--- src/rtl/fp_pkg.sv ---
// Shared definitions for the signed fixed-point Qm.n datapath (fp_adder, fp_subtractor).
// No logic: default word format plus the representable range of a W-bit signed word.
// The range helpers are constant functions usable in localparam expressions.
package fp_pkg;

    localparam int FP_W_LEN   = 16;
    localparam int FP_W_FRACT = 14;

    // Largest positive value of a w-bit two's-complement word.
    function automatic logic signed [63:0] fp_max(input int w);
        return (64'sd1 <<< (w - 1)) - 64'sd1;
    endfunction

    // Most negative value of a w-bit two's-complement word.
    function automatic logic signed [63:0] fp_min(input int w);
        return -(64'sd1 <<< (w - 1));
    endfunction

endpackage

--- src/rtl/fp_range_sat.sv ---
// Range check of a W_len+1 bit signed value into W_len bits, with wrap or saturation.
// Latency: combinational. Backpressure: none (pure function of d).
// Build option FP_SUB_SATURATE_EN: clamp out-of-range results; otherwise wrap.
module fp_range_sat
    import fp_pkg::*;
#(
    parameter int W_len = FP_W_LEN
) (
    input  logic signed [W_len:0]   d,
    output logic        [W_len-1:0] result,
    output logic                    overflow,
    output logic                    underflow
);

    localparam logic signed [W_len:0] D_MAX = (W_len + 1)'(fp_max(W_len));
    localparam logic signed [W_len:0] D_MIN = (W_len + 1)'(fp_min(W_len));

    // Flags are reported the same way whether or not the result is clamped.
    always_comb begin
        overflow  = (d > D_MAX);
        underflow = (d < D_MIN);
    end

`ifdef FP_SUB_SATURATE_EN
    localparam logic [W_len-1:0] SAT_MAX = W_len'(fp_max(W_len));
    localparam logic [W_len-1:0] SAT_MIN = W_len'(fp_min(W_len));

    // Clamp to the nearest representable value when out of range.
    always_comb begin
        result = d[W_len-1:0];
        if (overflow) begin
            result = SAT_MAX;
        end else if (underflow) begin
            result = SAT_MIN;
        end
    end
`else
    // Two's-complement wrap: keep the low W_len bits.
    always_comb begin
        result = d[W_len-1:0];
    end
`endif

endmodule

--- src/rtl/fp_subtractor.sv ---
// Pipelined signed fixed-point subtractor diff = a - b with range flags and sticky status.
// Latency 2 cycles, 1 result/cycle; in_ready is combinational from out_ready, no bubbles.
// Backpressure: outputs hold while out_ready=0; in_ready drops once both stages are held.
// Build option FP_SUB_SATURATE_EN selects saturation instead of wrap (see fp_range_sat).
module fp_subtractor
    import fp_pkg::*;
#(
    parameter int W_len   = FP_W_LEN,
    parameter int W_fract = FP_W_FRACT
) (
    input  logic             clk,
    input  logic             reset,
    input  logic [W_len-1:0] a,
    input  logic [W_len-1:0] b,
    input  logic             in_valid,
    output logic             in_ready,
    output logic [W_len-1:0] diff,
    output logic             out_valid,
    input  logic             out_ready,
    output logic             overflow,
    output logic             underflow,
    output logic             ovf_sticky,
    output logic             udf_sticky,
    input  logic             flag_clr
);

    // W_fract only documents the binary point; both operands share it so the
    // arithmetic ignores it. Reject formats that cannot exist.
    if ((W_fract < 0) || (W_fract >= W_len)) begin : g_bad_format
        $error("fp_subtractor: W_fract must lie in [0, W_len-1]");
    end

    logic                   s1_valid;
    logic signed [W_len:0]  s1_d;
    logic                   s1_advance;
    logic                   in_xfer;
    logic                   out_xfer;
    logic [W_len-1:0]       rng_result;
    logic                   rng_ovf;
    logic                   rng_udf;

    assign out_xfer   = out_valid && out_ready;
    assign s1_advance = s1_valid && (!out_valid || out_ready);
    assign in_ready   = !s1_valid || s1_advance;
    assign in_xfer    = in_valid && in_ready;

    // Stage 1: full-precision difference, one extra bit so it can never wrap.
    always_ff @(posedge clk or posedge reset) begin
        if (reset) begin
            s1_valid <= 1'b0;
            s1_d     <= '0;
        end else if (in_xfer) begin
            s1_valid <= 1'b1;
            s1_d     <= {a[W_len-1], a} - {b[W_len-1], b};
        end else if (s1_advance) begin
            s1_valid <= 1'b0;
        end
    end

    fp_range_sat #(
        .W_len (W_len)
    ) u_range (
        .d         (s1_d),
        .result    (rng_result),
        .overflow  (rng_ovf),
        .underflow (rng_udf)
    );

    // Stage 2: registered formatted result; holds while the consumer stalls.
    always_ff @(posedge clk or posedge reset) begin
        if (reset) begin
            out_valid <= 1'b0;
            diff      <= '0;
            overflow  <= 1'b0;
            underflow <= 1'b0;
        end else if (s1_advance) begin
            out_valid <= 1'b1;
            diff      <= rng_result;
            overflow  <= rng_ovf;
            underflow <= rng_udf;
        end else if (out_xfer) begin
            out_valid <= 1'b0;
        end
    end

    // Sticky status: set only by flagged transfers; a same-cycle set beats flag_clr.
    always_ff @(posedge clk or posedge reset) begin
        if (reset) begin
            ovf_sticky <= 1'b0;
            udf_sticky <= 1'b0;
        end else begin
            ovf_sticky <= (ovf_sticky && !flag_clr) || (out_xfer && overflow);
            udf_sticky <= (udf_sticky && !flag_clr) || (out_xfer && underflow);
        end
    end

endmodule

--- config.mk ---
export PLATFORM = ihp-sg13g2
export DESIGN_NAME = fp_subtractor
export DESIGN_NICKNAME = d
export VERILOG_FILES = /design/src/rtl/fp_pkg.sv /design/src/rtl/fp_range_sat.sv /design/src/rtl/fp_subtractor.sv
export SDC_FILE = /design/constraint.sdc
export NUM_CORES = 1
export LEC_CHECK = 0
export ABC_AREA = 1
export CORE_AREA = 18 18 112 115
export DETAILED_ROUTE_END_ITERATION = 6
export DIE_AREA = 0 0 130 133
export DONT_BUFFER_PORTS = 1
export PLACE_DENSITY = 0.58
export SETUP_SLACK_MARGIN = 0.02
export SLEW_MARGIN = 20
export SYNTH_ARGS = -nofsm -noshare
export SYNTH_HDL_FRONTEND = slang
export SYNTH_HIERARCHICAL = 1
export SYNTH_SLANG_ARGS = --single-unit
--- constraint.sdc ---
create_clock -name clk -period 2.2 [get_ports clk]
set_input_delay 0.33 -clock clk [delete_from_list [all_inputs] [get_ports clk]]
set_output_delay 0.33 -clock clk [all_outputs]
set_load 0.02 [all_outputs]
==> After elaboration in Yosys (flattened, before gate mapping) <==
Index checks and enable logic that the tools add are counted.
{ "word_totals": {"regBits": 39, "elab_cells": 31, "input_bits": 37, "output_inout_bits": 22} }
{ "op_classes": {"n_mux": 4, "add_sub_neg": 1, "magnitude_cmp": 2, "reduce_logical": 16} }
{ "ops": {"columns": ["operator", "count"], "rows": [
  ["greater-than comparator 17 x 16 -> 1 bit, second input constant", 1],
  ["< comparator 17 x 16 -> 1 bit, second input constant", 1],
  ["subtractor 16 x 16 -> 17 bit", 1],
  ["logical AND 1 bit", 7],
  ["logical OR 1 bit", 4],
  ["2-to-1 mux 1 bit", 4],
  ["nonzero test 2 bit", 2],
  ["zero test 1 bit", 3]
]} }

==> Logic depth before layout (Yosys ltp) <==
Gate-level depths: netlist (run 1).
{ "logic_depth": {"word_depth": 6, "ltp_mapped": 19, "depth_no_buf": 19} }

==> By module <==
Netlist (run 1), hierarchy kept.
{ "modules_own_cells": {"columns": ["mod", "area_each_um2", "n_inst", "seq_area_each_um2", "cells_each"], "rows": [
  ["fp_subtractor", 3693.9, 1, 1910.6, 221],
  ["fp_range_sat", 152.4, 1, 0.0, 20]
]} }

==> Least setup slack after synthesis (run 1) <==
Ideal clock, no wire load.
{ "synth_path": {"path_type": "input port to flip-flop", "start": "in b[0]", "end": "reg s1_d[15]", "cell_stages": 18, "setup_ns": 0.124, "t_arrival_ns": 1.505, "path_slack_ns": 0.570, "t_required_ns": 2.076, "path_buffers": 0, "path_cell_list": "inv_4 > nor2_2 > o21ai_1 > nand2_2 > nand2_2 > nand3_1 > nand2_2 > nand3_1 > nand2_1 > nand3_1 > nand2_1 > nand3_1 > nand2_2 > nand2_2 > nand2_2 > nand3_1 > a21oi_1 > a21oi_1"} }
{ "synth_via": {"elab_chain_len": 1} }
{ "synth_rtl": {"columns": ["element", "line", "source"], "rows": [
  ["start, declared", "fp_subtractor.sv:14", "input logic [W_len-1:0] b,"],
  ["subtractor 16 x 16 -> 17 bit", "fp_subtractor.sv:54", "s1_d <= {a[W_len-1], a} - {b[W_len-1], b};"],
  ["end signal, assigned", "fp_subtractor.sv:54", null],
  ["end, declared", "fp_subtractor.sv:34", "logic signed [W_len:0] s1_d;"]
]} }
Every way passes these cells.
A chain may end at the register's enable or synchronous reset.

==> Final worst setup path (run 1) <==
Same ends and word-level chain as after synthesis.

==> metrics, run 1 <==
run status=finished, final reports clean; # clock sinks=39; hold_ws=187 ps; most numerous cell in the Yosys netlist=dfrbpq_1; instance area after placement=3790 sq um; total grt overflow=0; top-area cell type share of the netlist area=49.7%; Total Wirelength=5930 um; final worst slack=588 ps; register area share after synthesis=49.7%; Avg WL per Cell=24.4 um; top post-synthesis cells by area=dfrbpq_1, mux2_1, xnor2_1; commonest cells in the netlist=dfrbpq_1, nand2_1, inv_1; largest net degree at the start of global routing=9; CTS tree=built; Clock Skew=2.35 ps; max-cap viol count=0; Core Region=8850 sq um; internal power=around 1.5 mW; vias=1399; vias in the first global route=1538; Post-CTS Setup Bufs=0; Worst slew margin=between 80 and 90%; Seq pwr share=71.6%; switching share of power=22.6%; drc violations=0; Post-synth top flop=dfrbpq_1; Fillers=535; max-fanout violation count=0; # IOs=59; chip width=130 um; dpl hpwl=just under 5000 um; cell area after layout=approximately 3900 sq um; CTS Buffer Depth=2; Final Slew Violations=0; area leader, netlist=dfrbpq_1; Cell Count, Final, Fillers Out=243; Syn Area/Cell=16.0 sq um; final core utilization=44.4%; Final Net Count=roughly 280; Multi-input gate area=1620 sq um; Die Area=17300 sq um; P&R area growth vs syn=2.03%; antenna violations before repair=0; final setup TNS=0 ps; CTS resizes=0; Hold Fails Final Rpt=0; Storage cell area=1910 sq um; clock tree root driver cell=buf_4; Yosys reg bits=39; Initial Utilization=43.5%; clock latency on the worst-skew pair=230 ps; synthesized instance count=~240; Psw=0.444 mW; n_diodes=0; synth warn=4; Comb pwr share=13.1%; Tcrit/Tclk final=73.3%; critical path class=in2reg; crit path launch type=primary input; Worst Path Max Fanout=3; Placed Cells=about 230; worst min path class=in2reg; layout cell share with drive strength beyond 1=around 10%; Pwr Total=1.97 mW; 1st-iter DRT viols=68; min cycle time layout=1610 ps; worst slack, placed=between 300 and 400 ps; Final ANT Viol Nets=0; Tapcells=0; Slew @ Worst Pin=307 ps; # setup viols final=0; RSZ-0062 raised after global routing=no; power share of the clock group=15.4%; H-tree Lvls=3; total track usage=under 10%; post-synthesis cell type count=20; VDD IR-drop max=0.00328 V; Critical Path RT=2300 ps; routability cong.=roughly 0.52; critical path arrival=1710 ps; Syn Nets=278; f_max=620 MHz; PortBufs=0; clock slew seen by the registers of the worst setup and hold paths=about 40 ps; hold buffers post-CTS=0; Power Density=502 nW/um^2; Worst setup EP type=flop; Die Ht=133 um; post-synthesis cell area=around 3800 sq um; Pleak=326 nW; # rows=25; Vias/cell=around 5.8; first-pass GRT wire length=9370 um; cts bufs inserted=9; Pre-antenna DRT Iters=4
kinds of logic (layout without fill, tap and decap cells):
logic type,after synthesis,after routing,synth area share [%]
compound gates,32,32,7.78
xor+xnor,22,22,8.30
buf+inv,49,51,8.16
flops,39,39,49.7
mux,18,18,8.49
simple gates,81,81,17.6
layout by cell type, fill, tap and decap left out, drive strengths merged:
cell / n
a22oi: 5
dfrbpq: 39
a21oi: 19
xnor2: 17
o21ai: 8
mux2: 18
nor2: 24
inv: 30
nand3: 9
nand2b: 9
buf: 21
and2: 1
nor2b: 3
nand3b: 1
xor2: 5
nand2: 34
final timing paths:
| kind | slack [ps] | start | cells past startpoint | end |
|---|---|---|---|---|
| max in group asynchronous | 1370 | reset | 3 | diff[10] |
| worst max register to register | 690 | out_valid | 7 | s1_d[7] |
| worst min register to register | 300 | s1_d[0] | 2 | s1_d[0] |
| worst min-delay path | 190 | flag_clr | 1 | ovf_sticky |
| min in group asynchronous | 350 | reset | 1 | s1_d[2] |
| worst max-delay path | 590 | b[0] | 19 | s1_d[15] |
metal layers:
metal	share of wire (%)	global-route usage, %	up-vias	wire (um)
Metal1	-	-	787	-
Metal4	0.034	0	0	2
Metal3	47	8.53	2	2780
Metal5	0	0	-	0
Metal2	53	12.1	610	3140
worst max-delay path: stages:
cell and delay, ps:
inv_4 20, nor2_2 30, o21ai_1 150, nand2_2 90, nand2_2 40, nand3_1 150, nand2_2 60, nand3_1 90
nand2_1 60, nand3_1 100, nand2_1 70, nand3_1 90, nand2_2 50, nand2_2 70, nand2_2 50, nand2_2 60
nand2_1 40, nand3_1 80, a21oi_1 90
power groups by stage:
stage	Combinational, mW	Clock [mW]	Sequential [mW]
after floorplan	0.247	0	1.38
after global placement	0.255	0	1.43
after detailed placement	0.260	0	1.43
after CTS	0.261	0.316	1.42
after global routing	0.293	0.343	1.44
final	0.257	0.303	1.41
area by class of cell:
type,instances,area share (%)
flip-flops and latches,39,48.7
multi-input cells,153,41.3
inverters,29,4.30
clock buffers,9,3.33
repair buffers,12,2.22
clock inverters,1,0.139
state kept, by name, summed over array words and instances, names as in the netlist:
signal,flops
overflow,1
s1_valid,1
udf_sticky,1
diff,16
underflow,1
s1_d,17
ovf_sticky,1
out_valid,1
Power figures use the tool's default switching activity.
==> inputs of run 2 (changes only) <==
--- a/config.mk
+++ b/config.mk
@@ -5,12 +5,12 @@
 export SDC_FILE = /design/constraint.sdc
 export NUM_CORES = 1
 export LEC_CHECK = 0
-export ABC_AREA = 1
-export CORE_AREA = 18 18 112 115
+export ABC_AREA = 0
+export CORE_AREA = 18 18 116 119
 export DETAILED_ROUTE_END_ITERATION = 6
-export DIE_AREA = 0 0 130 133
+export DIE_AREA = 0 0 134 137
 export DONT_BUFFER_PORTS = 1
-export PLACE_DENSITY = 0.58
+export PLACE_DENSITY = 0.6
 export SETUP_SLACK_MARGIN = 0.02
 export SLEW_MARGIN = 20
 export SYNTH_ARGS = -nofsm -noshare
==> constraint.sdc (replaced) <==
create_clock -name clk -period 1.4 [get_ports clk]
set_input_delay 0.21 -clock clk [delete_from_list [all_inputs] [get_ports clk]]
set_output_delay 0.21 -clock clk [all_outputs]
set_load 0.02 [all_outputs]
==> metrics, run 2 <==
r2r setup slk=270 ps; Die Ht=137 um; max FFs per register=17; Initial Utilization=43.7%; routability cong.=0.522; CP Depth=10; Final Net Count=337; hold_ws=68.3 ps; P&R area growth vs syn=8.02%; cts bufs inserted=9; Reg with most FFs=s1_d; PortBufs=0; critical path class=in2reg; Pwr Total=2.97 mW; final worst slack=27.3 ps; synthesized instance count=roughly 260; commonest cells in the netlist=dfrbpq_1, o21ai_1, nand2_1; Post-synth top flop=dfrbpq_1; Syn Nets=301; drc violations=0; register area share after synthesis=45.7%; Slew @ Worst Pin=274 ps; Core Region=9580 sq um; synth warn=4; Regs by FF count=s1_d (17), diff (16); Worst setup EP type=flop; Final ANT Viol Nets=0; n_diodes=0; layout cell share with drive strength beyond 1=8.36%; min cycle time layout=about 1400 ps; area leader, netlist=dfrbpq_1; total grt overflow=0; Clock Skew=around 5 ps; RSZ-0062 raised after global routing=yes; critical path arrival=1470 ps; worst reg2reg startpoint=out_valid; slowest CP cell=a221oi_1; antenna violations before repair=0; top post-synthesis cells by area=dfrbpq_1, mux2_1, o21ai_1; Syn Area/Cell=about 16 sq um; CTS tree=built; Worst R2R End=diff[2]; Crit path max-delay family=compound AO/OA/AOI/OAI gates; Pleak=around 340 nW; chip width=134 um; VDD IR-drop max=0.00644 V; WP buf/inv=1; Hold Fails Final Rpt=0; Power Density=between 600 and 700 nW/um^2; worst slack, placed=-161 ps; Tapcells=0; # IOs=59; dpl hpwl=5760 um; most frequent cells in the layout=buf_1, dfrbpq_1, o21ai_1; largest net degree at the start of global routing=9; worst min path class=in2reg; # rows=26; # setup viols final=0; critical path capture point=s1_d[12]; CP max stage delay=220 ps; Yosys reg bits=39; Pre-antenna DRT Iters=4; cells along the critical path=nand2b_2 > a221oi_1 > o21ai_1 > a21oi_1 > a221oi_1 > or3_2 > buf_2 > a21o_1 > xnor2_1 > o21ai_1; Worst Path Max Fanout=3; clock latency on the worst-skew pair=around 220 ps; Vias/cell=5.99; run status=finished, final reports clean; Total Wirelength=6840 um; vias in the first global route=1859; vias=1791; 1st-iter DRT viols=101; max-cap viol count=0; Worst slew margin=about 89%; crit path launch type=primary input; Avg WL per Cell=22.9 um; first-pass GRT wire length=10800 um; hold buffers post-CTS=0; max-fanout violation count=0; Die Area=approximately 18000 sq um; H-tree Lvls=3; # clock sinks=39; clock slew seen by the registers of the worst setup and hold paths=roughly 40 ps; commonest non-fill, non-tap cell in the layout=buf_1; f_max=around 730 MHz; Critical Path RT=around 1500 ps; final setup TNS=0 ps; clock tree root driver cell=buf_4; most numerous cell in the Yosys netlist=dfrbpq_1; Tcrit/Tclk final=just under 100%; post-synthesis cell area=4180 sq um; beginning of the critical path=a[1]; post-synthesis cell type count=29; total track usage=between 5 and 6%; FF-to-FF path depth=5; CTS Buffer Depth=2; top-area cell type share of the netlist area=45.7%; Final Slew Violations=0
==> run 2: cell count changes after synthesis, moves of 8 or more <==
cell      change
o21ai_1      +19
nor2_1       -14
inv_1        -13
nand2b_1     +11
nor2b_1      +10
nand2_2       -8
==> run 2: layout make-up <==
type	instances	area, sq um
Sequential cell	39	1910
Timing Repair Buffer	47	347
Clock inverter	1	5.44
Fill cell	578	5060
Clock buffer	9	131
Multi-Input combinational cell	189	2040
Inverter	14	83.5
==> run 2: metrics by stage <==
stage,utilization (%),area (sq um),std cells
floorplan,-,4180,264
global placement,45.5,4360,288
detailed placement,45.5,4360,288
CTS,47.0,4500,298
global route,47.2,4520,299
finish,47.2,4520,299
==> run 2: kinds of logic after synthesis <==
kind of cell	Yosys count	share of synthesized area, %
muxes	18	7.81
buffers and inverters	36	5.81
and+or+nand+nor	104	22.8
DFF	39	45.7
AOI/OAI and AO/OA	49	11.7
xor gates and xnor gates	18	6.24
==> run 2: power by group <==
| part | internal, mW | total (mW) | switching [mW] |
|---|---|---|---|
| clock network | 0.237 | 0.464 | 0.227 |
| logic | 0.239 | 0.419 | 0.180 |
| registers | 1.87 | 2.09 | 0.217 |
| total | 2.34 | 2.97 | 0.624 |
==> run 2: worst min-delay path by stage <==
stage | from | to | cells after the start
6_report | flag_clr | ovf_sticky | 1
2_1_floorplan | s1_d[1] | s1_d[1] | 2
4_1_cts | flag_clr | ovf_sticky | 1
5_1_grt | flag_clr | ovf_sticky | 1
3_5_place_dp | s1_d[1] | s1_d[1] | 2
3_3_place_gp | s1_d[9] | s1_d[9] | 2
==> run 2: layer usage <==
layer | GRT usage [%] | vias up | wire length, um
Metal1 | - | 977 | -
Metal2 | 12.0 | 802 | 3430
Metal3 | 9.32 | 12 | 3390
Metal4 | 0 | 0 | 21
Metal5 | 0 | - | 0
==> run 2: what timing repair did <==
item                                    CTS  global route
resized for setup                         0             3
endpoints found under the hold margin     0             0
endpoints found under the setup margin    0             7
setup buffers                             0             1
==> inputs of run 3 (changes only) <==
--- a/config.mk
+++ b/config.mk
@@ -6,9 +6,9 @@
 export NUM_CORES = 1
 export LEC_CHECK = 0
 export ABC_AREA = 0
-export CORE_AREA = 18 18 116 119
+export CORE_AREA = 18 18 144 97
 export DETAILED_ROUTE_END_ITERATION = 6
-export DIE_AREA = 0 0 134 137
+export DIE_AREA = 0 0 162 115
 export DONT_BUFFER_PORTS = 1
 export PLACE_DENSITY = 0.6
 export SETUP_SLACK_MARGIN = 0.02
==> metrics, run 3 (same netlist as run 2, synthesis figures left out) <==
run status=finished, final reports clean; vias in the first global route=1949; P&R area growth vs syn=9.80%; Power Density=652 nW/um^2; antenna violations before repair=0; CTS Buffer Depth=2; Vias/cell=5.87; clock slew seen by the registers of the worst setup and hold paths=roughly 40 ps; hold buffers post-CTS=0; Critical Path RT=1490 ps; # rows=20; Placed Cells=around 290; hold_ws=74.2 ps; H-tree Lvls=3; total grt overflow=0; Worst Path Max Fanout=3; layout cell share with drive strength beyond 1=a little over 9%; hold path start=flag_clr; # clock sinks=39; Tapcells=0; critical path class=in2reg; Pwr Total=between 2 and 3 mW; dpl hpwl=6360 um; Final ANT Viol Nets=0; Final Net Count=346; instance area after placement=4380 sq um; max-cap viol count=0; commonest non-fill, non-tap cell in the layout=buf_1; clock latency on the worst-skew pair=220 ps; Regs by FF count=s1_d (17), diff (16); final core utilization=48.3%; # IOs=59; Hold Fails Final Rpt=0; largest net degree at the start of global routing=9; vias=1807; Die Area=18600 sq um; critical path arrival=approximately 1500 ps; crit path launch type=primary input; max FFs per register=17; Pleak=327 nW; cts bufs inserted=9; Worst slew margin=88.4%; first-pass GRT wire length=about 12000 um; final worst slack=roughly 27 ps; beginning of the critical path=a[1]; clock tree root driver cell=buf_4; Avg WL per Cell=24.7 um; Initial Utilization=44.0%; PortBufs=0; worst slack, placed=-213 ps; chip width=162 um; Cell Count, Final, Fillers Out=308; routability cong.=0.494; worst min path class=in2reg; Final Slew Violations=0; most frequent cells in the layout=buf_1, dfrbpq_1, o21ai_1; max-fanout violation count=0; 1st-iter DRT viols=74; drc violations=0; Pre-antenna DRT Iters=4; Total Wirelength=7610 um; Tcrit/Tclk final=98.1%; RSZ-0062 raised after global routing=yes; Die Ht=115 um; Slew @ Worst Pin=290 ps; final setup TNS=0 ps; CTS tree=built; n_diodes=0; min cycle time layout=1370 ps; Clock Skew=3.00 ps; Core Region=between 9000 and 10000 sq um; Reg with most FFs=s1_d; total track usage=5.74%; # setup viols final=0; worst reg2reg startpoint=out_valid; f_max=728 MHz; cell area after layout=4590 sq um; VDD IR-drop max=approximately 0.0082 V; Worst setup EP type=flop
## run 3: changes by cell type in the layout (fill, tap and decap cells not counted)
cell	change
a21oi_2	-1
buf_2	+2
nor2b_1	-1
a21oi_1	+1
buf_1	+6
nor2b_2	+1
buf_4	+1
## run 3: power breakdown
| part | switching, mW | internal, mW |
|---|---|---|
| clock network | 0.227 | 0.237 |
| logic | 0.191 | 0.246 |
| registers | 0.226 | 1.87 |
| total | 0.644 | 2.35 |
## run 3: final timing paths
path | slack [ps] | to | depth (start not counted)
setup / recovery | 30 | s1_d[12] | 11
hold / removal | 70 | udf_sticky | 1
setup reg to reg | 290 | diff[10] | 5
hold reg to reg | 290 | s1_d[11] | 2
max in group asynchronous | 780 | s1_d[16] | 3
min in group asynchronous | 230 | diff[1] | 1
## run 3: layout make-up
type,count,area (sq um)
flip-flops and latches,39,1910
clock buffers,9,131
multi-input cells,189,2040
fillers,574,4910
inverters,14,83.5
repair buffers,56,423
clock inverters,1,5.44
## run 3: what timing repair did
item                       in CTS  in global routing
setup endpoints to repair       2                  8
pin swaps                       1                  7
resized for setup               1                  2
setup buffers                   1                  8
## run 3: metal layers
| layer | vias to the layer above | GRT usage (%) | routed length [um] |
|---|---|---|---|
| Metal4 | 0 | 0 | 68 |
| Metal3 | 13 | 10.7 | 3940 |
| Metal2 | 800 | 12.4 | 3600 |
| Metal5 | - | 0 | 0 |
| Metal1 | 994 | - | - |
## run 3: critical path, cell delays in order
cell and delay [ps]:
nand2b_2 90, a221oi_1 130, buf_2 120, o21ai_1 100
a21oi_1 100, a221oi_1 90, or3_2 210, buf_2 90
a21o_1 130, xnor2_1 100, o21ai_1 80
